Note: the PDK is modified. The flow below ran on ASAP7 with modified .lib files, in which the cells' delays, pin capacitances and power were randomly rescaled. The results are therefore not those of the original ASAP7. The other PDK files (.lef, .gds, wire RC) are unchanged.

## src/rtl/hazard_scoreboard_pkg.sv

```systemverilog
// hazard_pkg: shared definitions for the hazard scoreboard.
//   FWD_RF        fwd_sel code meaning "operand comes from the register file"
//   AW_MAX/SW_MAX storage widths of the table entry fields
//   entry_t       one in-flight write: valid, destination, cycles until result valid
//   sel_width_ok  checks that an SW-bit fwd_sel can encode 0..NSTAGE
package hazard_pkg;

    localparam int unsigned FWD_RF = 0;
    localparam int unsigned AW_MAX = 8;
    localparam int unsigned SW_MAX = 4;

    typedef struct packed {
        logic              v;
        logic [AW_MAX-1:0] rd;
        logic [SW_MAX-1:0] cnt;
    } entry_t;

    function automatic bit sel_width_ok(input int unsigned nstage, input int unsigned sw);
        return (nstage >= 1) && (sw <= SW_MAX) && (nstage < (32'd1 << sw));
    endfunction

endpackage

```

## src/rtl/hazard_scoreboard_if.sv

```systemverilog
// hazard_scoreboard_if: ID-stage / pipeline bus of the hazard scoreboard.
//   master: the core (drives ID fields, flush/hold, stage results, regfile data)
//   slave : the scoreboard (returns resolved operands, fwd_sel, issue/stall, stall_cnt)
interface hazard_scoreboard_if #(
    parameter int unsigned DW     = 32,
    parameter int unsigned AW     = 5,
    parameter int unsigned NRD    = 2,
    parameter int unsigned NSTAGE = 3,
    parameter int unsigned SW     = 2
);
    logic                   id_valid;
    logic [NRD*AW-1:0]      id_src;
    logic [NRD-1:0]         id_src_use;
    logic [AW-1:0]          id_rd;
    logic                   id_regw;
    logic [SW-1:0]          id_lat;
    logic                   flush;
    logic                   hold;
    logic [NSTAGE*DW-1:0]   stage_res;
    logic [NRD*DW-1:0]      rf_rdata;
    logic [NRD*DW-1:0]      src_data;
    logic [NRD*SW-1:0]      fwd_sel;
    logic                   issue;
    logic                   stall;
    logic [15:0]            stall_cnt;

    modport master (
        output id_valid, id_src, id_src_use, id_rd, id_regw, id_lat,
        output flush, hold, stage_res, rf_rdata,
        input  src_data, fwd_sel, issue, stall, stall_cnt
    );

    modport slave (
        input  id_valid, id_src, id_src_use, id_rd, id_regw, id_lat,
        input  flush, hold, stage_res, rf_rdata,
        output src_data, fwd_sel, issue, stall, stall_cnt
    );
endinterface

```

## src/rtl/hazard_scoreboard_track_entry.sv

```systemverilog
// hazard_track_entry: one scoreboard slot mirroring one post-ID pipeline stage.
//   clk, rst    clock, asynchronous active-low reset (clears the slot)
//   en          advance (pipeline not held); when low the slot keeps its contents
//   in_ent      entry arriving from the younger neighbour (or from ID for slot 0)
//   src/src_use ID source addresses and their use flags
//   ent         current slot contents
//   hit         per-port match: used, non-zero source, slot valid, same register
//   ready       result of this slot is already available for forwarding
module hazard_track_entry
    import hazard_pkg::*;
#(
    parameter int unsigned AW  = 5,
    parameter int unsigned NRD = 2,
    parameter bit          DEC = 1'b1   // slot 0 takes the ID countdown as-is
) (
    input  logic              clk,
    input  logic              rst,
    input  logic              en,
    input  entry_t            in_ent,
    input  logic [NRD*AW-1:0] src,
    input  logic [NRD-1:0]    src_use,
    output entry_t            ent,
    output logic [NRD-1:0]    hit,
    output logic              ready
);

    entry_t ent_q;
    entry_t ent_d;

    always_comb begin
        ent_d = ent_q;
        if (en) begin
            ent_d = in_ent;
            if (DEC && (in_ent.cnt != '0)) begin
                ent_d.cnt = in_ent.cnt - SW_MAX'(1);
            end
        end
    end

    always_ff @(posedge clk or negedge rst) begin
        if (!rst) begin
            ent_q <= '0;
        end else begin
            ent_q <= ent_d;
        end
    end

    always_comb begin
        hit = '0;
        for (int unsigned p = 0; p < NRD; p++) begin
            hit[p] = src_use[p] && (src[p*AW +: AW] != '0) && ent_q.v &&
                     (ent_q.rd == AW_MAX'(src[p*AW +: AW]));
        end
    end

    assign ready = (ent_q.cnt == '0);
    assign ent   = ent_q;

endmodule

```

## src/rtl/hazard_scoreboard.sv

```systemverilog
// hazard_scoreboard: tracks in-flight register writes from issue to retirement,
// selects per-operand forwarding sources and stalls ID on unresolved results.
//   clk   clock, rising edge
//   rst   asynchronous reset, active-low
//   bus   hazard_scoreboard_if.slave: ID fields, flush/hold, stage results and
//         regfile data in; src_data, fwd_sel, issue, stall, stall_cnt out
// The interface instance must be built with the same DW/AW/NRD/NSTAGE/SW.
module hazard_scoreboard
    import hazard_pkg::*;
#(
    parameter int unsigned DW     = 32,
    parameter int unsigned AW     = 5,
    parameter int unsigned NRD    = 2,
    parameter int unsigned NSTAGE = 3,
    parameter int unsigned SW     = 2
) (
    input  logic               clk,
    input  logic               rst,
    hazard_scoreboard_if.slave bus
);

    if (!sel_width_ok(NSTAGE, SW) || (AW > AW_MAX) || (AW == 0)) begin : g_param_check
        $error("hazard_scoreboard: NSTAGE/SW/AW out of range");
    end

    localparam logic [SW:0] NST_W = (SW+1)'(NSTAGE);

    entry_t            id_ent;
    entry_t            slot  [NSTAGE];
    logic [NRD-1:0]    hit   [NSTAGE];
    logic [NSTAGE-1:0] ready;

    logic [SW-1:0]     lat_c;
    logic [NRD*SW-1:0] fwd_sel;
    logic [NRD*DW-1:0] src_data;
    logic [NRD-1:0]    found;
    logic              hazard;
    logic              stall;
    logic              issue;
    logic              advance;
    logic [15:0]       stall_cnt_q;
    logic [15:0]       stall_cnt_d;

    assign advance = ~bus.hold;

    // Latency is clamped to 1..NSTAGE so every result is produced before retirement.
    always_comb begin
        lat_c = bus.id_lat;
        if (bus.id_lat == '0) begin
            lat_c = SW'(1);
        end else if ({1'b0, bus.id_lat} > NST_W) begin
            lat_c = SW'(NSTAGE);
        end
    end

    // A stalled or flushed ID produces a bubble (v=0) in slot 0.
    always_comb begin
        id_ent     = '0;
        id_ent.v   = issue & bus.id_regw & (bus.id_rd != '0);
        id_ent.rd  = AW_MAX'(bus.id_rd);
        id_ent.cnt = SW_MAX'(lat_c - SW'(1));
    end

    for (genvar k = 0; k < NSTAGE; k++) begin : g_slot
        entry_t up;
        if (k == 0) begin : g_head
            assign up = id_ent;
        end else begin : g_body
            assign up = slot[k-1];
        end

        hazard_track_entry #(
            .AW  (AW),
            .NRD (NRD),
            .DEC (k != 0)
        ) u_entry (
            .clk     (clk),
            .rst     (rst),
            .en      (advance),
            .in_ent  (up),
            .src     (bus.id_src),
            .src_use (bus.id_src_use),
            .ent     (slot[k]),
            .hit     (hit[k]),
            .ready   (ready[k])
        );
    end

    // Youngest matching slot decides: forward if ready, otherwise hazard.
    always_comb begin
        fwd_sel  = '0;
        src_data = '0;
        found    = '0;
        hazard   = 1'b0;
        for (int unsigned p = 0; p < NRD; p++) begin
            fwd_sel[p*SW +: SW]  = SW'(FWD_RF);
            src_data[p*DW +: DW] = bus.rf_rdata[p*DW +: DW];
            for (int unsigned k = 0; k < NSTAGE; k++) begin
                if (!found[p] && hit[k][p]) begin
                    found[p] = 1'b1;
                    if (ready[k]) begin
                        fwd_sel[p*SW +: SW]  = SW'(k + 1);
                        src_data[p*DW +: DW] = bus.stage_res[k*DW +: DW];
                    end else begin
                        hazard = 1'b1;
                    end
                end
            end
            if (bus.id_src[p*AW +: AW] == '0) begin
                src_data[p*DW +: DW] = '0;
            end
        end
    end

    assign stall = bus.id_valid & hazard;
    assign issue = bus.id_valid & ~stall & ~bus.flush & ~bus.hold;

    always_comb begin
        stall_cnt_d = stall_cnt_q;
        if (stall && !bus.flush && !bus.hold && (stall_cnt_q != '1)) begin
            stall_cnt_d = stall_cnt_q + 16'd1;
        end
    end

    always_ff @(posedge clk or negedge rst) begin
        if (!rst) begin
            stall_cnt_q <= '0;
        end else begin
            stall_cnt_q <= stall_cnt_d;
        end
    end

    assign bus.src_data  = src_data;
    assign bus.fwd_sel   = fwd_sel;
    assign bus.issue     = issue;
    assign bus.stall     = stall;
    assign bus.stall_cnt = stall_cnt_q;

endmodule
```

## src/flat_wrapper.sv

```systemverilog
// flat-port wrapper written by rule: the top's interface ports become plain ports
module hazard_scoreboard_flat import hazard_pkg::*;
#(
    parameter int unsigned DW     = 32,
    parameter int unsigned AW     = 5,
    parameter int unsigned NRD    = 2,
    parameter int unsigned NSTAGE = 3,
    parameter int unsigned SW     = 2
)
  (clk, rst, bus_id_valid, bus_id_src, bus_id_src_use, bus_id_rd, bus_id_regw, bus_id_lat, bus_flush, bus_hold, bus_stage_res, bus_rf_rdata, bus_src_data, bus_fwd_sel, bus_issue, bus_stall, bus_stall_cnt);
  hazard_scoreboard_if #(.DW(DW), .AW(AW), .NRD(NRD), .NSTAGE(NSTAGE), .SW(SW)) bus_i ();
  input  logic clk;
  input  logic rst;
  input wire logic [$bits(bus_i.id_valid)-1:0] bus_id_valid;
  input wire logic [$bits(bus_i.id_src)-1:0] bus_id_src;
  input wire logic [$bits(bus_i.id_src_use)-1:0] bus_id_src_use;
  input wire logic [$bits(bus_i.id_rd)-1:0] bus_id_rd;
  input wire logic [$bits(bus_i.id_regw)-1:0] bus_id_regw;
  input wire logic [$bits(bus_i.id_lat)-1:0] bus_id_lat;
  input wire logic [$bits(bus_i.flush)-1:0] bus_flush;
  input wire logic [$bits(bus_i.hold)-1:0] bus_hold;
  input wire logic [$bits(bus_i.stage_res)-1:0] bus_stage_res;
  input wire logic [$bits(bus_i.rf_rdata)-1:0] bus_rf_rdata;
  output wire logic [$bits(bus_i.src_data)-1:0] bus_src_data;
  output wire logic [$bits(bus_i.fwd_sel)-1:0] bus_fwd_sel;
  output wire logic [$bits(bus_i.issue)-1:0] bus_issue;
  output wire logic [$bits(bus_i.stall)-1:0] bus_stall;
  output wire logic [$bits(bus_i.stall_cnt)-1:0] bus_stall_cnt;
  assign bus_i.id_valid = bus_id_valid;
  assign bus_i.id_src = bus_id_src;
  assign bus_i.id_src_use = bus_id_src_use;
  assign bus_i.id_rd = bus_id_rd;
  assign bus_i.id_regw = bus_id_regw;
  assign bus_i.id_lat = bus_id_lat;
  assign bus_i.flush = bus_flush;
  assign bus_i.hold = bus_hold;
  assign bus_i.stage_res = bus_stage_res;
  assign bus_i.rf_rdata = bus_rf_rdata;
  assign bus_src_data = bus_i.src_data;
  assign bus_fwd_sel = bus_i.fwd_sel;
  assign bus_issue = bus_i.issue;
  assign bus_stall = bus_i.stall;
  assign bus_stall_cnt = bus_i.stall_cnt;
  hazard_scoreboard #(.DW(DW), .AW(AW), .NRD(NRD), .NSTAGE(NSTAGE), .SW(SW)) u_core (.clk(clk), .rst(rst), .bus(bus_i));
endmodule
```

## config.mk

```make
export PLATFORM = asap7
export DESIGN_NAME = hazard_scoreboard_flat
export DESIGN_NICKNAME = d
export VERILOG_FILES = /design/src/rtl/hazard_scoreboard_pkg.sv /design/src/rtl/hazard_scoreboard_if.sv /design/src/rtl/hazard_scoreboard_track_entry.sv /design/src/rtl/hazard_scoreboard.sv /design/src/flat_wrapper.sv
export SDC_FILE = /design/constraint.sdc
export NUM_CORES = 1
export LEC_CHECK = 0
export BUFFER_PORTS_ARGS = -buffer_cell BUFx2_ASAP7_75t_R
export CORE_MARGIN = 1.5
export CORE_UTILIZATION = 51
export CORNER = WC
export CTS_CLUSTER_DIAMETER = 5
export DETAILED_ROUTE_END_ITERATION = 16
export PLACE_DENSITY = 0.84
export REMOVE_ABC_BUFFERS = 1
export SLEW_MARGIN = 15
export SYNTH_ARGS = -nofsm -noshare
export SYNTH_HDL_FRONTEND = slang
export SYNTH_SLANG_ARGS = --single-unit
export TNS_END_PERCENT = 10
export WC_NLDM_LIB_FILES = /design/modified/asap7sc7p5t_AO_RVT_SS_nldm_211120.lib /design/modified/asap7sc7p5t_INVBUF_RVT_SS_nldm_220122.lib /design/modified/asap7sc7p5t_OA_RVT_SS_nldm_211120.lib /design/modified/asap7sc7p5t_SIMPLE_RVT_SS_nldm_211120.lib /design/modified/asap7sc7p5t_SEQ_RVT_SS_nldm_220123.lib
```

## constraint.sdc

```tcl
# times in ps, capacitances in fF
create_clock -name clk -period 730 [get_ports clk]
set_input_delay 146 -clock clk [delete_from_list [all_inputs] [get_ports clk]]
set_output_delay 146 -clock clk [all_outputs]
set_load 2 [all_outputs]
```

## asap7_excerpts/config.mk

```make
# Excerpt of asap7/config.mk
# A value set with ?= is a default, which the design's own settings replace.
export DONT_USE_CELLS          = *x1p*_ASAP7* *xp*_ASAP7*
export DONT_USE_CELLS          += SDF* ICG*
export MIN_ROUTING_LAYER       ?= M2
export MIN_CLK_ROUTING_LAYER   ?= M4
export MAX_ROUTING_LAYER       ?= M7
```

## asap7_excerpts/tech.lef

```lef
# Excerpt of asap7/lef/asap7_tech_1x_201209.lef
LAYER M2
  TYPE ROUTING ;
  DIRECTION HORIZONTAL ;
  WIDTH 0.018 ;
  PITCH 0.045 0.036 ;
END M2
LAYER M3
  TYPE ROUTING ;
  DIRECTION VERTICAL ;
  PITCH 0.036 ;
  WIDTH 0.018 ;
END M3
LAYER M4
  TYPE ROUTING ;
  DIRECTION HORIZONTAL ;
  PITCH 0.048 ;
  WIDTH 0.024 ;
END M4
LAYER M5
  TYPE ROUTING ;
  DIRECTION VERTICAL ;
  PITCH 0.048 ;
  WIDTH 0.024 ;
END M5
LAYER M6
  TYPE ROUTING ;
  DIRECTION HORIZONTAL ;
  PITCH 0.064 ;
  WIDTH 0.032 ;
END M6
LAYER M7
  TYPE ROUTING ;
  DIRECTION VERTICAL ;
  PITCH 0.064 ;
  WIDTH 0.032 ;
  TYPE ROUTING ;
  DIRECTION VERTICAL ;
END M7
# Excerpt of asap7/lef/asap7sc7p5t_28_R_1x_220121a.lef
SITE asap7sc7p5t
  CLASS CORE ;
  SIZE 0.054 BY 0.270 ;
END asap7sc7p5t
```

## asap7_excerpts/setRC.tcl

```tcl
# Excerpt of asap7/setRC.tcl
# Resistance in kohm and capacitance in fF, per um of wire. Final timing uses extracted values instead.
set_layer_rc -layer M2 -resistance 4.62311E-02 -capacitance 1.84542E-01
set_layer_rc -layer M3 -resistance 3.63251E-02 -capacitance 1.53955E-01
set_layer_rc -layer M4 -resistance 2.03083E-02 -capacitance 1.89434E-01
set_layer_rc -layer M5 -resistance 1.93005E-02 -capacitance 1.71593E-01
set_layer_rc -layer M6 -resistance 1.18619E-02 -capacitance 1.76146E-01
set_layer_rc -layer M7 -resistance 1.25311E-02 -capacitance 1.47030E-01
set_wire_rc -signal -resistance 3.23151E-02 -capacitance 1.73323E-01
set_wire_rc -clock -resistance 5.13971E-02 -capacitance 1.44549E-01
```

## asap7_excerpts/modified/cells.lib

```liberty
/* modified .lib (not the original values) */
/* Excerpt of the modified library that the flow read. Cells: for some kinds of gate, the type with
   the most instances after synthesis of the first run. It also covers part of the worst setup path
   after layout of the first run. Delay tables are given for some arcs of that path, cut to the rows
   and columns near its slews and loads. Where several tables fit an arc's edges, the slowest sets
   its delay; tables that set no delay on this path are left out. The other tables are samples, cut
   to their first index points. All files have the units and conditions of the first. Everything
   else is left out. */
/* /design/modified/asap7sc7p5t_AO_RVT_SS_nldm_211120.lib (modified) */
library (asap7sc7p5t_AO_RVT_SS_nldm_211120) {
  delay_model : table_lookup;
  capacitive_load_unit (1,ff);
  leakage_power_unit : "1pW";
  time_unit : "1ps";
  voltage_unit : "1V";
  nom_voltage : 0.63;
  lu_table_template (delay_template_7x7_x1) {
    variable_1 : input_net_transition;
    variable_2 : total_output_net_capacitance;
  }
  cell (AO21x1_ASAP7_75t_R) {
    area : 0.08748;
    leakage_power () {
      value : 1404.1;
    }
    pin (Y) {
      direction : output;
      function : "(A1 * A2) + (B)";
      max_capacitance : 46.08;
      timing () {
        related_pin : "A1";
        timing_sense : positive_unate;
        timing_type : combinational;
        cell_rise (delay_template_7x7_x1) {
          index_1 ("5, 10, 20");
          index_2 ("0.72, 1.44, 2.88");
          values ( \
            "15.2088, 18.4452, 24.4078", \
            "15.9871, 19.2254, 25.1871", \
            "17.4924, 20.7096, 26.6733" \
          );
        }
      }
    }
    pin (A1) {
      direction : input;
      capacitance : 0.493926;
    }
    pin (A2) {
      direction : input;
      capacitance : 0.507122;
    }
    pin (B) {
      direction : input;
      capacitance : 0.507975;
    }
  }
}
/* /design/modified/asap7sc7p5t_INVBUF_RVT_SS_nldm_220122.lib (modified) */
library (asap7sc7p5t_INVBUF_RVT_SS_nldm_211120) {
  lu_table_template (delay_template_7x7_x1) {
    variable_1 : input_net_transition;
    variable_2 : total_output_net_capacitance;
  }
  cell (BUFx2_ASAP7_75t_R) {
    area : 0.0729;
    leakage_power () {
      value : 1810.46;
    }
    pin (Y) {
      direction : output;
      function : "A";
      max_capacitance : 92.16;
      timing () {
        related_pin : "A";
        timing_sense : positive_unate;
        timing_type : combinational;
        cell_fall (delay_template_7x7_x1) {
          index_1 ("5, 10, 20, 40, 80, 160");
          index_2 ("1.44, 2.88, 5.76");
          values ( \
            "16.6141, 19.4024, 24.1421", \
            "17.6053, 20.3846, 25.1311", \
            "19.775, 22.5642, 27.3043", \
            "23.9935, 26.7873, 31.5086", \
            "30.6517, 33.6306, 38.5336", \
            "39.3568, 42.6551, 47.8151" \
          );
        }
      }
    }
    pin (A) {
      direction : input;
      capacitance : 0.7091;
    }
  }
  cell (INVx1_ASAP7_75t_R) {
    area : 0.04374;
    leakage_power () {
      value : 700.086;
    }
    pin (Y) {
      direction : output;
      function : "!A";
      max_capacitance : 46.08;
      timing () {
        related_pin : "A";
        timing_sense : negative_unate;
        timing_type : combinational;
        cell_fall (delay_template_7x7_x1) {
          index_1 ("40, 80");
          index_2 ("0.72, 1.44, 2.88");
          values ( \
            "14.5499, 19.0621, 25.8586", \
            "19.6219, 26.1265, 35.6625" \
          );
        }
      }
    }
    pin (A) {
      direction : input;
      capacitance : 0.578766;
    }
  }
}
/* /design/modified/asap7sc7p5t_OA_RVT_SS_nldm_211120.lib (modified) */
library (asap7sc7p5t_OA_RVT_SS_nldm_211120) {
  lu_table_template (delay_template_7x7_x1) {
    variable_1 : input_net_transition;
    variable_2 : total_output_net_capacitance;
  }
  power_lut_template (power_template_7x7_x1) {
    variable_1 : input_transition_time;
    variable_2 : total_output_net_capacitance;
  }
  cell (OA21x2_ASAP7_75t_R) {
    area : 0.10206;
    leakage_power () {
      value : 2320.98;
    }
    pin (Y) {
      direction : output;
      function : "(A1 * B) + (A2 * B)";
      max_capacitance : 92.16;
      timing () {
        related_pin : "A2";
        timing_sense : positive_unate;
        timing_type : combinational;
        cell_fall (delay_template_7x7_x1) {
          index_1 ("10, 20, 40");
          index_2 ("1.44, 2.88");
          values ( \
            "30.3843, 34.6726", \
            "32.6002, 36.8926", \
            "37.6239, 41.8947" \
          );
        }
      }
      internal_power () {
        related_pin : "B";
        when : "(!A1 * A2)";
        rise_power (power_template_7x7_x1) {
          index_1 ("5, 10, 20");
          index_2 ("1.44, 2.88, 5.76");
          values ( \
            "0.187209, 0.195433, 0.203096", \
            "0.18459, 0.192524, 0.200318", \
            "0.180166, 0.187351, 0.195134" \
          );
        }
      }
    }
    pin (A1) {
      direction : input;
      capacitance : 0.672037;
    }
    pin (A2) {
      direction : input;
      capacitance : 0.71123;
    }
    pin (B) {
      direction : input;
      capacitance : 0.696406;
    }
  }
}
/* /design/modified/asap7sc7p5t_SIMPLE_RVT_SS_nldm_211120.lib (modified) */
library (asap7sc7p5t_SIMPLE_RVT_SS_nldm_211120) {
  lu_table_template (delay_template_7x7_x1) {
    variable_1 : input_net_transition;
    variable_2 : total_output_net_capacitance;
  }
  power_lut_template (power_template_7x7_x1) {
    variable_1 : input_transition_time;
    variable_2 : total_output_net_capacitance;
  }
  cell (AND2x2_ASAP7_75t_R) {
    area : 0.08748;
    leakage_power () {
      value : 2213.29;
    }
    pin (Y) {
      direction : output;
      function : "(A * B)";
      max_capacitance : 92.16;
      internal_power () {
        related_pin : "B";
        rise_power (power_template_7x7_x1) {
          index_1 ("5, 10, 20");
          index_2 ("1.44, 2.88");
          values ( \
            "0.159675, 0.166633", \
            "0.157722, 0.164219", \
            "0.153639, 0.159656" \
          );
        }
      }
    }
    pin (A) {
      direction : input;
      capacitance : 0.626494;
    }
    pin (B) {
      direction : input;
      capacitance : 0.686543;
    }
  }
  cell (AND4x2_ASAP7_75t_R) {
    area : 0.11664;
    pin (Y) {
      direction : output;
      function : "(A * B * C * D)";
      max_capacitance : 92.16;
      timing () {
        related_pin : "C";
        timing_sense : positive_unate;
        timing_type : combinational;
        cell_rise (delay_template_7x7_x1) {
          index_1 ("10, 20, 40");
          index_2 ("5.76, 11.52");
          values ( \
            "62.8308, 80.7725", \
            "64.6678, 82.6264", \
            "68.0454, 85.9925" \
          );
        }
      }
    }
    pin (A) {
      direction : input;
      capacitance : 0.772685;
    }
    pin (B) {
      direction : input;
      capacitance : 0.714203;
    }
    pin (C) {
      direction : input;
      capacitance : 0.709122;
    }
    pin (D) {
      direction : input;
      capacitance : 0.733865;
    }
  }
  cell (NAND2x1_ASAP7_75t_R) {
    area : 0.08748;
    leakage_power () {
      value : 1468.66;
    }
    pin (Y) {
      direction : output;
      function : "(!A) + (!B)";
      max_capacitance : 46.08;
      timing () {
        related_pin : "A";
        timing_sense : negative_unate;
        timing_type : combinational;
        cell_rise (delay_template_7x7_x1) {
          index_1 ("5, 10, 20");
          index_2 ("0.72, 1.44, 2.88");
          values ( \
            "8.7558, 11.5321, 16.9678", \
            "9.71755, 12.5177, 17.976", \
            "11.7869, 14.5701, 20.0285" \
          );
        }
      }
    }
    pin (A) {
      direction : input;
      capacitance : 0.934148;
    }
    pin (B) {
      direction : input;
      capacitance : 0.933688;
    }
  }
  cell (NOR2x1_ASAP7_75t_R) {
    area : 0.08748;
    leakage_power () {
      value : 1447.21;
    }
    pin (Y) {
      direction : output;
      function : "(!A * !B)";
      max_capacitance : 46.08;
      timing () {
        related_pin : "A";
        timing_sense : negative_unate;
        timing_type : combinational;
        cell_rise (delay_template_7x7_x1) {
          index_1 ("5, 10, 20");
          index_2 ("0.72, 1.44, 2.88");
          values ( \
            "9.76129, 13.0164, 19.4554", \
            "10.9038, 14.183, 20.6485", \
            "12.8815, 16.1853, 22.6901" \
          );
        }
      }
    }
    pin (A) {
      direction : input;
      capacitance : 0.902597;
    }
    pin (B) {
      direction : input;
      capacitance : 0.917428;
    }
  }
  cell (OR2x2_ASAP7_75t_R) {
    area : 0.08748;
    leakage_power () {
      value : 1556.13;
    }
    pin (Y) {
      direction : output;
      function : "(A) + (B)";
      max_capacitance : 92.16;
      timing () {
        related_pin : "A";
        timing_sense : positive_unate;
        timing_type : combinational;
        cell_rise (delay_template_7x7_x1) {
          index_1 ("5, 10, 20");
          index_2 ("1.44, 2.88");
          values ( \
            "21.2038, 25.5168", \
            "22.7344, 27.0434", \
            "25.6346, 29.9325" \
          );
        }
      }
    }
    pin (A) {
      direction : input;
      capacitance : 0.685899;
    }
    pin (B) {
      direction : input;
      capacitance : 0.70589;
    }
  }
  cell (TIEHIx1_ASAP7_75t_R) {
    area : 0.04374;
    leakage_power () {
      value : 1.08338;
    }
    pin (H) {
      direction : output;
      function : "1";
    }
  }
  cell (XOR2x2_ASAP7_75t_R) {
    area : 0.16038;
    leakage_power () {
      value : 3489.02;
    }
    pin (Y) {
      direction : output;
      function : "(A * !B) + (!A * B)";
      max_capacitance : 92.16;
      timing () {
        related_pin : "A";
        timing_sense : negative_unate;
        timing_type : combinational;
        when : "B";
        cell_rise (delay_template_7x7_x1) {
          index_1 ("10, 20");
          index_2 ("1.44, 2.88");
          values ( \
            "53.6143, 60.089", \
            "57.2383, 63.772" \
          );
        }
      }
    }
    pin (A) {
      direction : input;
      capacitance : 1.10143;
    }
    pin (B) {
      direction : input;
      capacitance : 1.1715;
    }
  }
}
/* /design/modified/asap7sc7p5t_SEQ_RVT_SS_nldm_220123.lib (modified) */
library (asap7sc7p5t_SEQ_RVT_SS_nldm_220123) {
  lu_table_template (delay_template_7x7) {
    variable_1 : input_net_transition;
    variable_2 : total_output_net_capacitance;
  }
  power_lut_template (passive_power_template_7x1) {
    variable_1 : input_transition_time;
  }
  cell (DFFASRHQNx1_ASAP7_75t_R) {
    area : 0.37908;
    leakage_power () {
      value : 3203.51;
    }
    pin (QN) {
      direction : output;
      function : "IQN";
      max_capacitance : 46.08;
      timing () {
        related_pin : "CLK";
        timing_sense : non_unate;
        timing_type : rising_edge;
        cell_fall (delay_template_7x7) {
          index_1 ("20, 40");
          index_2 ("2.88, 5.76");
          values ( \
            "121.471, 144.276", \
            "129.145, 151.935" \
          );
        }
      }
    }
    pin (CLK) {
      direction : input;
      capacitance : 0.642293;
      internal_power () {
        when : "(!D * !RESETN * !SETN * !QN)";
        rise_power (passive_power_template_7x1) {
          index_1 ("5, 10, 20");
          values ( \
            "0.301421, 0.299188, 0.295653" \
          );
        }
      }
    }
    pin (D) {
      direction : input;
      capacitance : 0.78116;
    }
    pin (RESETN) {
      direction : input;
      capacitance : 1.04196;
    }
    pin (SETN) {
      direction : input;
      capacitance : 1.51909;
    }
    ff (IQN,IQNN) {
      clear : "!SETN";
      clocked_on : "CLK";
      next_state : "!D";
      preset : "!RESETN";
    }
  }
}
```

Results with the modified .lib:
## After elaboration in Yosys (flattened, before gate mapping)

Cells that the tools add are included.

- Logic and storage cells: 112
- Input bits: 185
- Flip-flop bits (word level): 46
- Output and inout port bits: 86

- Reductions and logical operators: 38
- Mux-type cells: 44
- Bitwise logic cells: 9
- Equal/unequal tests: 7
- Add/sub/neg operators: 4

Operators by type and width:

| operator | number |
|---|---|
| 32-bit 2-to-1 mux | 14 |
| 5-bit == test | 6 |
| 1-bit logical AND | 21 |
| 2-bit 2-to-1 mux | 10 |
| 1-bit 2-to-1 mux | 18 |
| 16-bit by 1-bit adder with 16-bit output (second input constant) | 1 |
| 16-bit != test (second input constant) | 1 |
| 5-bit nonzero test | 3 |
| 4-bit zero test | 3 |
| 5-bit zero test | 2 |
| 4-bit 2-to-1 mux | 2 |
| 4-bit nonzero test | 2 |
| 4-bit by 1-bit subtractor with 4-bit output (second input constant) | 2 |
| 1-bit bitwise AND | 6 |
| 1-bit zero test | 6 |
| 1-bit inverter | 3 |
| 2-bit by 1-bit subtractor with 3-bit output (second input constant) | 1 |
| 2-bit zero test | 1 |

## Logic depth before layout (Yosys ltp)

Gate-level depths: netlist of the first run.

- Depth in word-level cells: 24
- Depth in mapped cells: 10

## By module

From an unflattened synthesis of the first run, not the netlist that was laid out.

- Cell total of the unflattened synthesis: 797
- Area, all modules: 89.390 um^2

By module, submodules not included:

| module | instances | seq. area each (um^2) | cells an instance | area an instance (um^2) |
|---|---|---|---|---|
| hazard_scoreboard | 1 | 6.065 | 552 | 54.748 |
| hazard_track_entry (u_core.g_slot[2].u_entry) | 1 | 4.928 | 85 | 11.912 |
| hazard_track_entry (u_core.g_slot[1].u_entry) | 1 | 4.928 | 84 | 11.795 |
| hazard_track_entry (u_core.g_slot[0].u_entry) | 1 | 4.928 | 76 | 10.935 |

## Worst setup path after synthesis of the first run

Ideal clock, no wire load.

- Path type: input port to output port
- From: in bus_id_src[6]
- To: out bus_src_data[32]
- Slack: 79.8 ps
- Required time: 584.0 ps
- Data arrival time: 504.2 ps
- Stages on the path: 9
- Buffers on the path: 2
- Cell sequence: OR5x1 BUFx2 AND5x2 AND2x2 OR4x1 OR2x2 BUFx2 OA211x2 OA21x2

- Cells in the longest elaborated chain, start to end: 12
- Elaborated cells on any way between the ends: 24
- Classes of those cells: eq/ne: 3; mux: 8; reduce/logical: 13

RTL lines:

| element | line | text |
|---|---|---|
| from (decl) | flat_wrapper.sv:15 | `input wire logic [$bits(bus_i.id_src)-1:0] bus_id_src;` |
| 5-bit nonzero test | hazard_scoreboard_track_entry.sv:51 | `hit[p] = src_use[p] && (src[p*AW +: AW] != '0) && ent_q.v &&` |
| 1-bit logical AND (3 in series) | hazard_scoreboard_track_entry.sv:51 |  |
| 1-bit 2-to-1 mux | hazard_scoreboard.sv:99 | `if (!found[p] && hit[k][p]) begin` |
| 1-bit zero test | hazard_scoreboard.sv:99 |  |
| 1-bit logical AND | hazard_scoreboard.sv:99 |  |
| 1-bit 2-to-1 mux | hazard_scoreboard.sv:99 |  |
| 1-bit zero test | hazard_scoreboard.sv:99 |  |
| 1-bit logical AND | hazard_scoreboard.sv:99 |  |
| 32-bit 2-to-1 mux | hazard_scoreboard.sv:99 |  |
| 32-bit 2-to-1 mux * | hazard_scoreboard.sv:109 | `if (bus.id_src[p*AW +: AW] == '0) begin` |
| to (decl) | flat_wrapper.sv:24 | `output wire logic [$bits(bus_i.src_data)-1:0] bus_src_data;` |

Mark *: on every way between the ends. The rest lies on a longest branch, timed or not.

## Final worst setup path of the first run

- From: reg u_core.g_slot[1].u_entry.ent_q, in the netlist u_core.g_slot[1].u_entry.ent[7]
- To: out bus_src_data[19]

- Cells in the longest elaborated chain, start to end: 8
- Elaborated cells on any way between the ends: 10
- Classes of those cells: eq/ne: 1; mux: 5; reduce/logical: 4

RTL lines:

| element | line | text |
|---|---|---|
| from (decl) | hazard_scoreboard_track_entry.sv:27 | `entry_t ent_q;` |
| from (signal assigned) | hazard_scoreboard_track_entry.sv:44 | `ent_q <= ent_d;` |
| 5-bit == test * | hazard_scoreboard_track_entry.sv:52 | `(ent_q.rd == AW_MAX'(src[p*AW +: AW]));` |
| 1-bit logical AND * | hazard_scoreboard_track_entry.sv:51 |  |
| 1-bit logical AND * | hazard_scoreboard.sv:99 |  |
| 1-bit 2-to-1 mux | hazard_scoreboard.sv:99 |  |
| 1-bit zero test | hazard_scoreboard.sv:99 |  |
| 1-bit logical AND | hazard_scoreboard.sv:99 |  |
| 32-bit 2-to-1 mux * | hazard_scoreboard.sv:99 |  |
| 32-bit 2-to-1 mux * | hazard_scoreboard.sv:109 |  |

Marks and branches as above.

## The excerpt's cells in the synthesized netlist of the first run

Instances and area:

| cell | number | total area (um^2) |
|---|---|---|
| AND2x2 | 112 | 9.798 |
| OA21x2 | 76 | 7.757 |
| AO21x1 | 76 | 6.648 |
| OR2x2 | 72 | 6.299 |
| BUFx2 | 57 | 4.155 |
| DFFASRHQNx1 | 40 | 15.163 |
| INVx1 | 35 | 1.531 |
| XOR2x2 | 24 | 3.849 |
| NAND2x1 | 22 | 1.925 |
| NOR2x1 | 5 | 0.437 |
| AND4x2 | 1 | 0.117 |
| TIEHIx1 | 1 | 0.044 |
| types not in the excerpt (21) | 190 | 22.089 |
| all cells | 711 | 79.811 |

## Worst setup path after layout of the first run, arc by arc

With extracted wires. A load is pins plus wire; the timer also models wire resistance, so a delay can differ from the table's value at that load.

- Path type: flip-flop to output port
- Clock arrival at the launching flip-flop: 51.1 ps

Arc by arc:

| cell | arc | transitions | wire delay to the input (ps) | input slew (ps) | fanout | output load (fF) | arc delay (ps) | output arrival (ps) |
|---|---|---|---|---|---|---|---|---|
| DFFASRHQNx1 | CLK->QN | rise->fall | 0.0 | 26.5 | 4 | 4.27 | 134.7 | 185.8 |
| BUFx2 | A->Y | fall->fall | 0.2 | 84.5 | 1 | 1.39 | 31.0 | 217.0 |
| XOR2x2 | A->Y | fall->rise | 0.2 | 10.6 | 1 | 1.04 | 52.0 | 269.2 |
| AND4x1 | A->Y | rise->rise | 0.1 | 18.5 | 1 | 1.26 | 40.9 | 310.2 |
| AND4x2 | C->Y | rise->rise | 0.2 | 26.4 | 7 | 6.46 | 67.4 | 377.8 |
| INVx1 | A->Y | rise->fall | 1.1 | 54.8 | 1 | 0.67 | 16.1 | 394.9 |
| AND5x1 | C->Y | fall->fall | 0.0 | 16.2 | 1 | 0.84 | 31.3 | 426.2 |
| BUFx3 | A->Y | fall->fall | 0.0 | 13.1 | 32 | 29.33 | 33.8 | 460.0 |
| AND2x2 | B->Y | fall->fall | 21.1 | 94.4 | 1 | 0.82 | 45.7 | 526.9 |
| OA21x2 | A2->Y | fall->fall | 0.1 | 13.5 | 1 | 1.10 | 30.1 | 557.1 |
| BUFx2 | A->Y | fall->fall | 0.1 | 13.0 | 1 | 2.18 | 19.6 | 576.8 |

- Data arrival time: 577.0 ps
- Required time: 584.0 ps
- Slack: 7.0 ps

Results with the modified .lib:
==> results.toml, run 1 <==
[grt]
overflow_left_after_global_routing = 0
grt_use_total_pct = 12.58
largest_net_degree_at_the_start_of_global_routing = 41
grt_pass1_vias = 7074
first_pass_grt_wire_length_microns = 3907

[setup_path]
worst-endpoint-required_ps = 584
timing.critical_path.from_type = "flip-flop"
data_arrival_at_the_endpoint_of_the_critical_path_ps = 577
highest_fanout_seen_on_the_critical_path = 32
worstSetupEndpointType = "primary output"
setup.worst_path.class = "reg2out"

[clock_tree]
cts_buffers = 5
worstSkewPairLatency_ps = 52
tritoncts = "done"
cts_buffer_depth = 2
post_cts_hold_buffer_count = 0
clk_root_buffer_cell = "BUFx4_ASAP7_75t_R"
tritoncts_num_sinks = 40
h_tree_levels = 2
clk_pin_slew_worst_paths_ps = 27

[yosys]
synth_comb_area_leader = "simple AND/OR/NAND/NOR gates"
synth_adder_area_share_pct = 0
syn-mean-instance-area_sq_um = 0.1123
synthesis.area_sq_um = 79.81
ys_ff_latch = 40
synth-xor-area-share_pct = 7.764
synth_compound_area_share_pct = 30.33
synthesis.instances = 711
post_synth_and_or_nand_nor_area_fraction_pct = 35.55
sequential_to_total_area_share_from_yosys_stat_pct = 19.00
synth.distinct_cells = 33
ys_warn_count = 1
synth_flop_cell = "DFFASRHQNx1_ASAP7_75t_R"
asyncSetResetFlopFracSynth_pct = 100.0

[placed_design]
dp_hpwl_microns = 2082
placement.io_buffers = 270
pre_cts_ws_ps = 29.57
finalWeightedCongestion = 0.6064
dp_cell_count = 1075
placed_area_sq_um = 101.6

[power_and_ir_drop]
post-layout-total-power_uw = 201.1
power_density_nw_per_um2 = 1949
worst_ir_drop_vdd_mv = 1.010
leakage_nw = 1248

[floorplan]
die-area_sq_um = 240.5
initial_core_utilization_pct = 52.66
fp.coreArea_sq_um = 151.6
die_width_microns = 15.51
io_pins = 271
placementRows = 45
die_h_microns = 15.51

[layout]
fin_nets = 1185
num_antenna_cells = 0
ff_latch_area_sq_um = 15.16
postLayoutCellArea_sq_um = 103.1
finalCoreUtilization_pct = 68.05
multi_input_area_sq_um = 58.77
fillerInstances = 913
final_layout_size_suffix_gt1_share_pct = 67.03
area_growth_pct = 29.23
instances_no_fill = 1091

[sta]
slew_viol_final = 0
post-route-period-util_pct = 99.04
timing.final.crit_period_ps = 723.0
timing.final.setup_violations = 0
fin_worst_hold_slack_ps = 88.09
worst_pin_slew_ps = 230.1
hold_violations = 0
post_route_clock_skew_ps = 3.764
max_freq_mhz = 1383
maxSlewHeadroom_pct = 28.11
timing.final.ws_setup_ps = 7.000
setup-tns-final_ps = 0

[routing]
routed_via_density = 7.599
drt-pass1-iter-count = 4
wl_per_cell_microns = 2.440
drc = 0
postRouteWirelength_microns = 2662
vias = 8291
route.antenna.remaining_nets = 0
drt_first_iter_violations = 194

[outcome]
outcome = "completed"

[min_path]
min-delay-path-class = "reg2reg"

[flow_run]
maxCapViolCount = 0
state kept, by name, indices dropped and copies added, names as in the netlist:
name / cells
u_core.g_slot.u_entry.ent: 24
u_core.bus.stall_cnt: 16
power breakdown:
part,internal (mW),leakage (nW),switching (mW)
Combinational,0.0563,1160,0.0418
Clock,0.0178,13.3,0.0231
Sequential,0.0566,71.2,0.00428
Total,0.131,1250,0.0692
cell usage after synthesis (7+ instances only):
master / number / area [sq um]
AND2x2_ASAP7_75t_R: 112 / 9.798
AO21x1_ASAP7_75t_R: 76 / 6.648
OA21x2_ASAP7_75t_R: 76 / 7.757
OR2x2_ASAP7_75t_R: 72 / 6.299
OA211x2_ASAP7_75t_R: 65 / 7.582
BUFx2_ASAP7_75t_R: 57 / 4.155
DFFASRHQNx1_ASAP7_75t_R: 40 / 15.16
AND4x1_ASAP7_75t_R: 38 / 3.878
INVx1_ASAP7_75t_R: 35 / 1.531
XOR2x2_ASAP7_75t_R: 24 / 3.849
NAND2x1_ASAP7_75t_R: 22 / 1.925
OR3x1_ASAP7_75t_R: 18 / 1.575
OR4x1_ASAP7_75t_R: 10 / 1.021
OAI21x1_ASAP7_75t_R: 8 / 0.9331
OR5x1_ASAP7_75t_R: 8 / 0.9331
XNOR2x1_ASAP7_75t_R: 7 / 1.225
XNOR2x2_ASAP7_75t_R: 7 / 1.123
placed cells by master (no fill, tap or decap), types with 10 or more instances in the layout:
cell and n:
AND2x2_ASAP7_75t_R 112, DFFASRHQNx1_ASAP7_75t_R 40, OR3x1_ASAP7_75t_R 18, XOR2x2_ASAP7_75t_R 24
BUFx2_ASAP7_75t_R 286, BUFx3_ASAP7_75t_R 11, AND4x1_ASAP7_75t_R 38, AO21x1_ASAP7_75t_R 76
OR4x1_ASAP7_75t_R 10, OA211x2_ASAP7_75t_R 65, INVx1_ASAP7_75t_R 35, OR2x2_ASAP7_75t_R 72
OA21x2_ASAP7_75t_R 76, NAND2x1_ASAP7_75t_R 22, TIEHIx1_ASAP7_75t_R 40
area by class of cell:
cell class,count,share of cell area [%]
Inverter,35,1.484
Clock inverter,1,0.09895
Tap cell,90,2.545
Timing Repair Buffer,301,21.77
Sequential cell,40,14.70
Tie cell,40,1.696
Multi-Input combinational cell,577,56.98
Clock buffer,7,0.7209
cell families after synthesis:
group                  count (synthesis)
AND/OR/NAND/NOR                      304
AO/OA/AOI/OAI                        235
other                                  1
flip-flops                            40
buffers and inverters                 93
XOR/XNOR                              38
metal layers:
metal	vias to the layer above	wire, microns	global-route usage (%)
M1	3045	-	-
M2	4312	929	28.59
M4	122	423	5.546
M7	-	0	0
M5	0	146	4.369
M6	0	0	0
M3	812	1162	23.09
worst max-delay path, cell delays in order, from the launching register on:
cell and delay, ps:
DFFASRHQNx1_ASAP7_75t_R 135, BUFx2_ASAP7_75t_R 31, XOR2x2_ASAP7_75t_R 52, AND4x1_ASAP7_75t_R 41, AND4x2_ASAP7_75t_R 67, INVx1_ASAP7_75t_R 16
AND5x1_ASAP7_75t_R 31, BUFx3_ASAP7_75t_R 34, AND2x2_ASAP7_75t_R 46, OA21x2_ASAP7_75t_R 30, BUFx2_ASAP7_75t_R 20
final timing paths:
path | cells after the start | endpoint | slack (ps) | start
min in group asynchronous | 1 | u_core.g_slot[1].u_entry.ent[4] | 119 | rst
worst max register to register | 7 | u_core.bus.stall_cnt[3] | 111 | u_core.bus.stall_cnt[0]
worst max-delay path | 10 | bus_src_data[19] | 7 | u_core.g_slot[1].u_entry.ent[7]
max in group asynchronous | 1 | u_core.g_slot[2].u_entry.ent[12] | 555 | rst
worst min register to register | 2 | u_core.g_slot[2].u_entry.ent[8] | 88 | u_core.g_slot[1].u_entry.ent[8]
worst min-delay path | 2 | u_core.g_slot[2].u_entry.ent[8] | 88 | u_core.g_slot[1].u_entry.ent[8]
timing repair:
item | CTS | global route
gates resized for setup | 0 | 2
setup endpoints to repair | 0 | 63
setup buffers | 0 | 8
endpoints found under the hold margin | 0 | 0
(Power assumes the default switching activity.)
==> run 2, diff against run 1 <==
ABC_AREA = 1   (was not set)
CORE_UTILIZATION = 54   (was 51)
PLACE_DENSITY = 0.85   (was 0.84)
Results with the modified .lib:
==> run 2 against run 1 <==
Net effect:
- die area up 19%
- worst hold slack better by 9.8 ps
- wire length up 16%
- register-to-register slack better by 29 ps
- cell area up 23%
- area after synthesis up 31%
- setup slack better by 23 ps
- first-iteration DRC count down 21%
- critical path type unchanged
- largest cell class unchanged
- highest routed layer unchanged
==> results.toml, run 2 <==
[layout]
largest_register_ff_count = 24
finalCoreUtilization_pct = 66.25
fin_nets = 1463
final_layout_size_suffix_gt1_share_pct = 29.81
commonest_non_fill_non_tap_cell_in_the_layout = "BUFx2_ASAP7_75t_R"
num_antenna_cells = 0
postLayoutCellArea_sq_um = 126.6
layout.cells.most_common_list = "287 x BUFx2_ASAP7_75t_R, 186 x NAND2x1_ASAP7_75t_R, 144 x AOI21x1_ASAP7_75t_R"
area_growth_pct = 21.22

[setup_path]
timing.critical_path.slowest_stage_cell = "DFFASRHQNx1_ASAP7_75t_R"
cp_cell_sequence = "INVx1 -> NAND2x1 -> NAND2x1 -> NAND2x1 -> NOR2x1 -> NAND3x2 -> OR2x2 -> BUFx5 -> NOR2x1 -> AOI21x1 -> AOI21x1 -> AOI21x1 -> BUFx2"
worstSetupEndpointType = "primary output"
data_arrival_at_the_endpoint_of_the_critical_path_ps = 554
highest_fanout_seen_on_the_critical_path = 64
timing.critical_path.from_type = "flip-flop"
cpPeakStageDelay_ps = 145
setup.worst_path.class = "reg2out"
regToRegStartpoint = "u_core.g_slot[0].u_entry.ent[8]"
worstSetupStartpoint = "u_core.g_slot[0].u_entry.ent[8]"
worst-endpoint-required_ps = 584

[routing]
wl_per_cell_microns = 2.235
routed_via_density = 7.104
drt_first_iter_violations = 153
drt-pass1-iter-count = 4
vias = 9803
route.antenna.remaining_nets = 0
drc = 0
postRouteWirelength_microns = 3084

[clock_tree]
post_cts_hold_buffer_count = 0
cts_buffer_depth = 2
tritoncts_num_sinks = 40
clk_root_buffer_cell = "BUFx4_ASAP7_75t_R"
worstSkewPairLatency_ps = 53
cts.repair_timing.setup_buffer_count = 0
cts_resized = 0
tritoncts = "done"
clk_pin_slew_worst_paths_ps = 29
h_tree_levels = 2
cts_buffers = 5

[yosys]
synthDominantAreaCellType = "AOI21x1_ASAP7_75t_R"
asyncSetResetFlopFracSynth_pct = 100.0
synth.distinct_cells = 30
synthDominantCellAreaShare_pct = 16.08
sequential_to_total_area_share_from_yosys_stat_pct = 14.52
syn-mean-instance-area_sq_um = 0.1042
ys_warn_count = 1
synthesis.area_sq_um = 104.4
ys_ff_latch = 40
synth.most_common_cell = "NAND2x1_ASAP7_75t_R"
synth_top_cells_by_area = "AOI21x1_ASAP7_75t_R 16%, NAND2x1_ASAP7_75t_R 16%, DFFASRHQNx1_ASAP7_75t_R 15%, AO21x1_ASAP7_75t_R 10%, NOR2x1_ASAP7_75t_R 7.5%"
netlist_top_cells_count = "186 x NAND2x1_ASAP7_75t_R, 144 x AOI21x1_ASAP7_75t_R, 124 x INVx1_ASAP7_75t_R, 120 x AO21x1_ASAP7_75t_R, 89 x NOR2x1_ASAP7_75t_R"
synth_flop_cell = "DFFASRHQNx1_ASAP7_75t_R"
synthesis.instances = 1002

[sta]
worst_pin_slew_ps = 242.7
slew_viol_final = 0
hold_violations = 0
grt_setup_unrepaired = "no"
timing.final.crit_period_ps = 699.6
timing.final.setup_violations = 0
post_route_clock_skew_ps = 4.245
post-route-period-util_pct = 95.84
max_freq_mhz = 1429
maxSlewHeadroom_pct = 24.15

[grt]
first_pass_grt_wire_length_microns = 4643
grt_use_total_pct = 12.59
grt_pass1_vias = 8888
largest_net_degree_at_the_start_of_global_routing = 65
overflow_left_after_global_routing = 0

[floorplan]
die_h_microns = 16.91
io_pins = 271
die_width_microns = 16.91
placementRows = 51
fp.coreArea_sq_um = 191.1
initial_core_utilization_pct = 54.65
die-area_sq_um = 285.8

[placed_design]
placed_area_sq_um = 125.9
dp_hpwl_microns = 2461
placement.io_buffers = 270
finalWeightedCongestion = 0.6075

[flow_run]
maxCapViolCount = 0

[outcome]
outcome = "completed"

[power_and_ir_drop]
leakage_nw = 1447
worst_ir_drop_vdd_mv = 0.8643
power_density_nw_per_um2 = 1541

[min_path]
min-delay-path-class = "in2reg"
min_from = "bus_id_rd[0]"
==> run 2: cells by family after synthesis <==
kind of cell              Yosys count  share of synthesized area [%]
xor gates and xnor gates           10                          1.536
other                               1                        0.04188
DFF                                40                          14.52
AOI/OAI and AO/OA                 313                          31.98
buffers and inverters             199                          10.69
and+or+nand+nor                   439                          41.23
==> run 2: worst max-delay path, delay by kind of cell, from the launching register on <==
kind,cells,cell delay [ps]
and+or+nand+nor,7,138
DFF,1,145
buffers and inverters,3,105
AOI/OAI and AO/OA,3,41
==> run 2: metrics by stage <==
| stage | setup slack (ps) | hold slack [ps] | TNS [ps] | power, mW | std cells |
|---|---|---|---|---|---|
| after CTS | 51.84 | 97.08 | 0 | 0.1951 | 1380 |
| after detailed placement | 97.80 | 101.1 | 0 | 0.1582 | 1373 |
| after floorplan | -117.4 | 97.37 | -2784 | 0.1173 | 975 |
| after global routing | 27.53 | 95.48 | 0 | 0.2012 | 1380 |
| after global placement | 106.4 | 100.2 | 0 | 0.1573 | 1373 |
| final | 30.36 | 97.87 | 0 | 0.1951 | 1380 |
==> run 2: path summary, 6_finish.rpt <==
check	end	slack (ps)	cells past startpoint
worst max-delay path	bus_src_data[13]	30	13
worst min-delay path	u_core.g_slot[0].u_entry.ent[4]	98	2
worst max register to register	u_core.bus.stall_cnt[10]	141	14
worst min register to register	u_core.g_slot[2].u_entry.ent[1]	100	2
max in group asynchronous	u_core.bus.stall_cnt[10]	550	1
min in group asynchronous	u_core.g_slot[0].u_entry.ent[6]	117	1
==> run 2: per-layer routing <==
layer	track usage, %	up-vias	wire length, microns
M1	-	3754	-
M5	3.507	0	144
M7	0	-	0
M4	4.098	121	494
M2	28.75	5065	1024
M3	24.86	863	1420
M6	0	0	0
==> run 2: where the power goes <==
group	total (mW)	switching [mW]	internal, mW	leakage [nW]
Sequential	0.0557	0.00366	0.0520	64.6
Combinational	0.102	0.0565	0.0441	1370
Clock	0.0374	0.0237	0.0137	11.4
==> run 2: final cells by class <==
cell class,count,area (sq um)
Tie cell,40,1.750
Clock buffer,5,0.5103
Fill cell,1070,64.50
Multi-Input combinational cell,762,78.06
Sequential cell,40,15.16
Timing Repair Buffer,296,21.94
Inverter,133,5.992
Clock inverter,2,0.2041
Tap cell,102,2.974
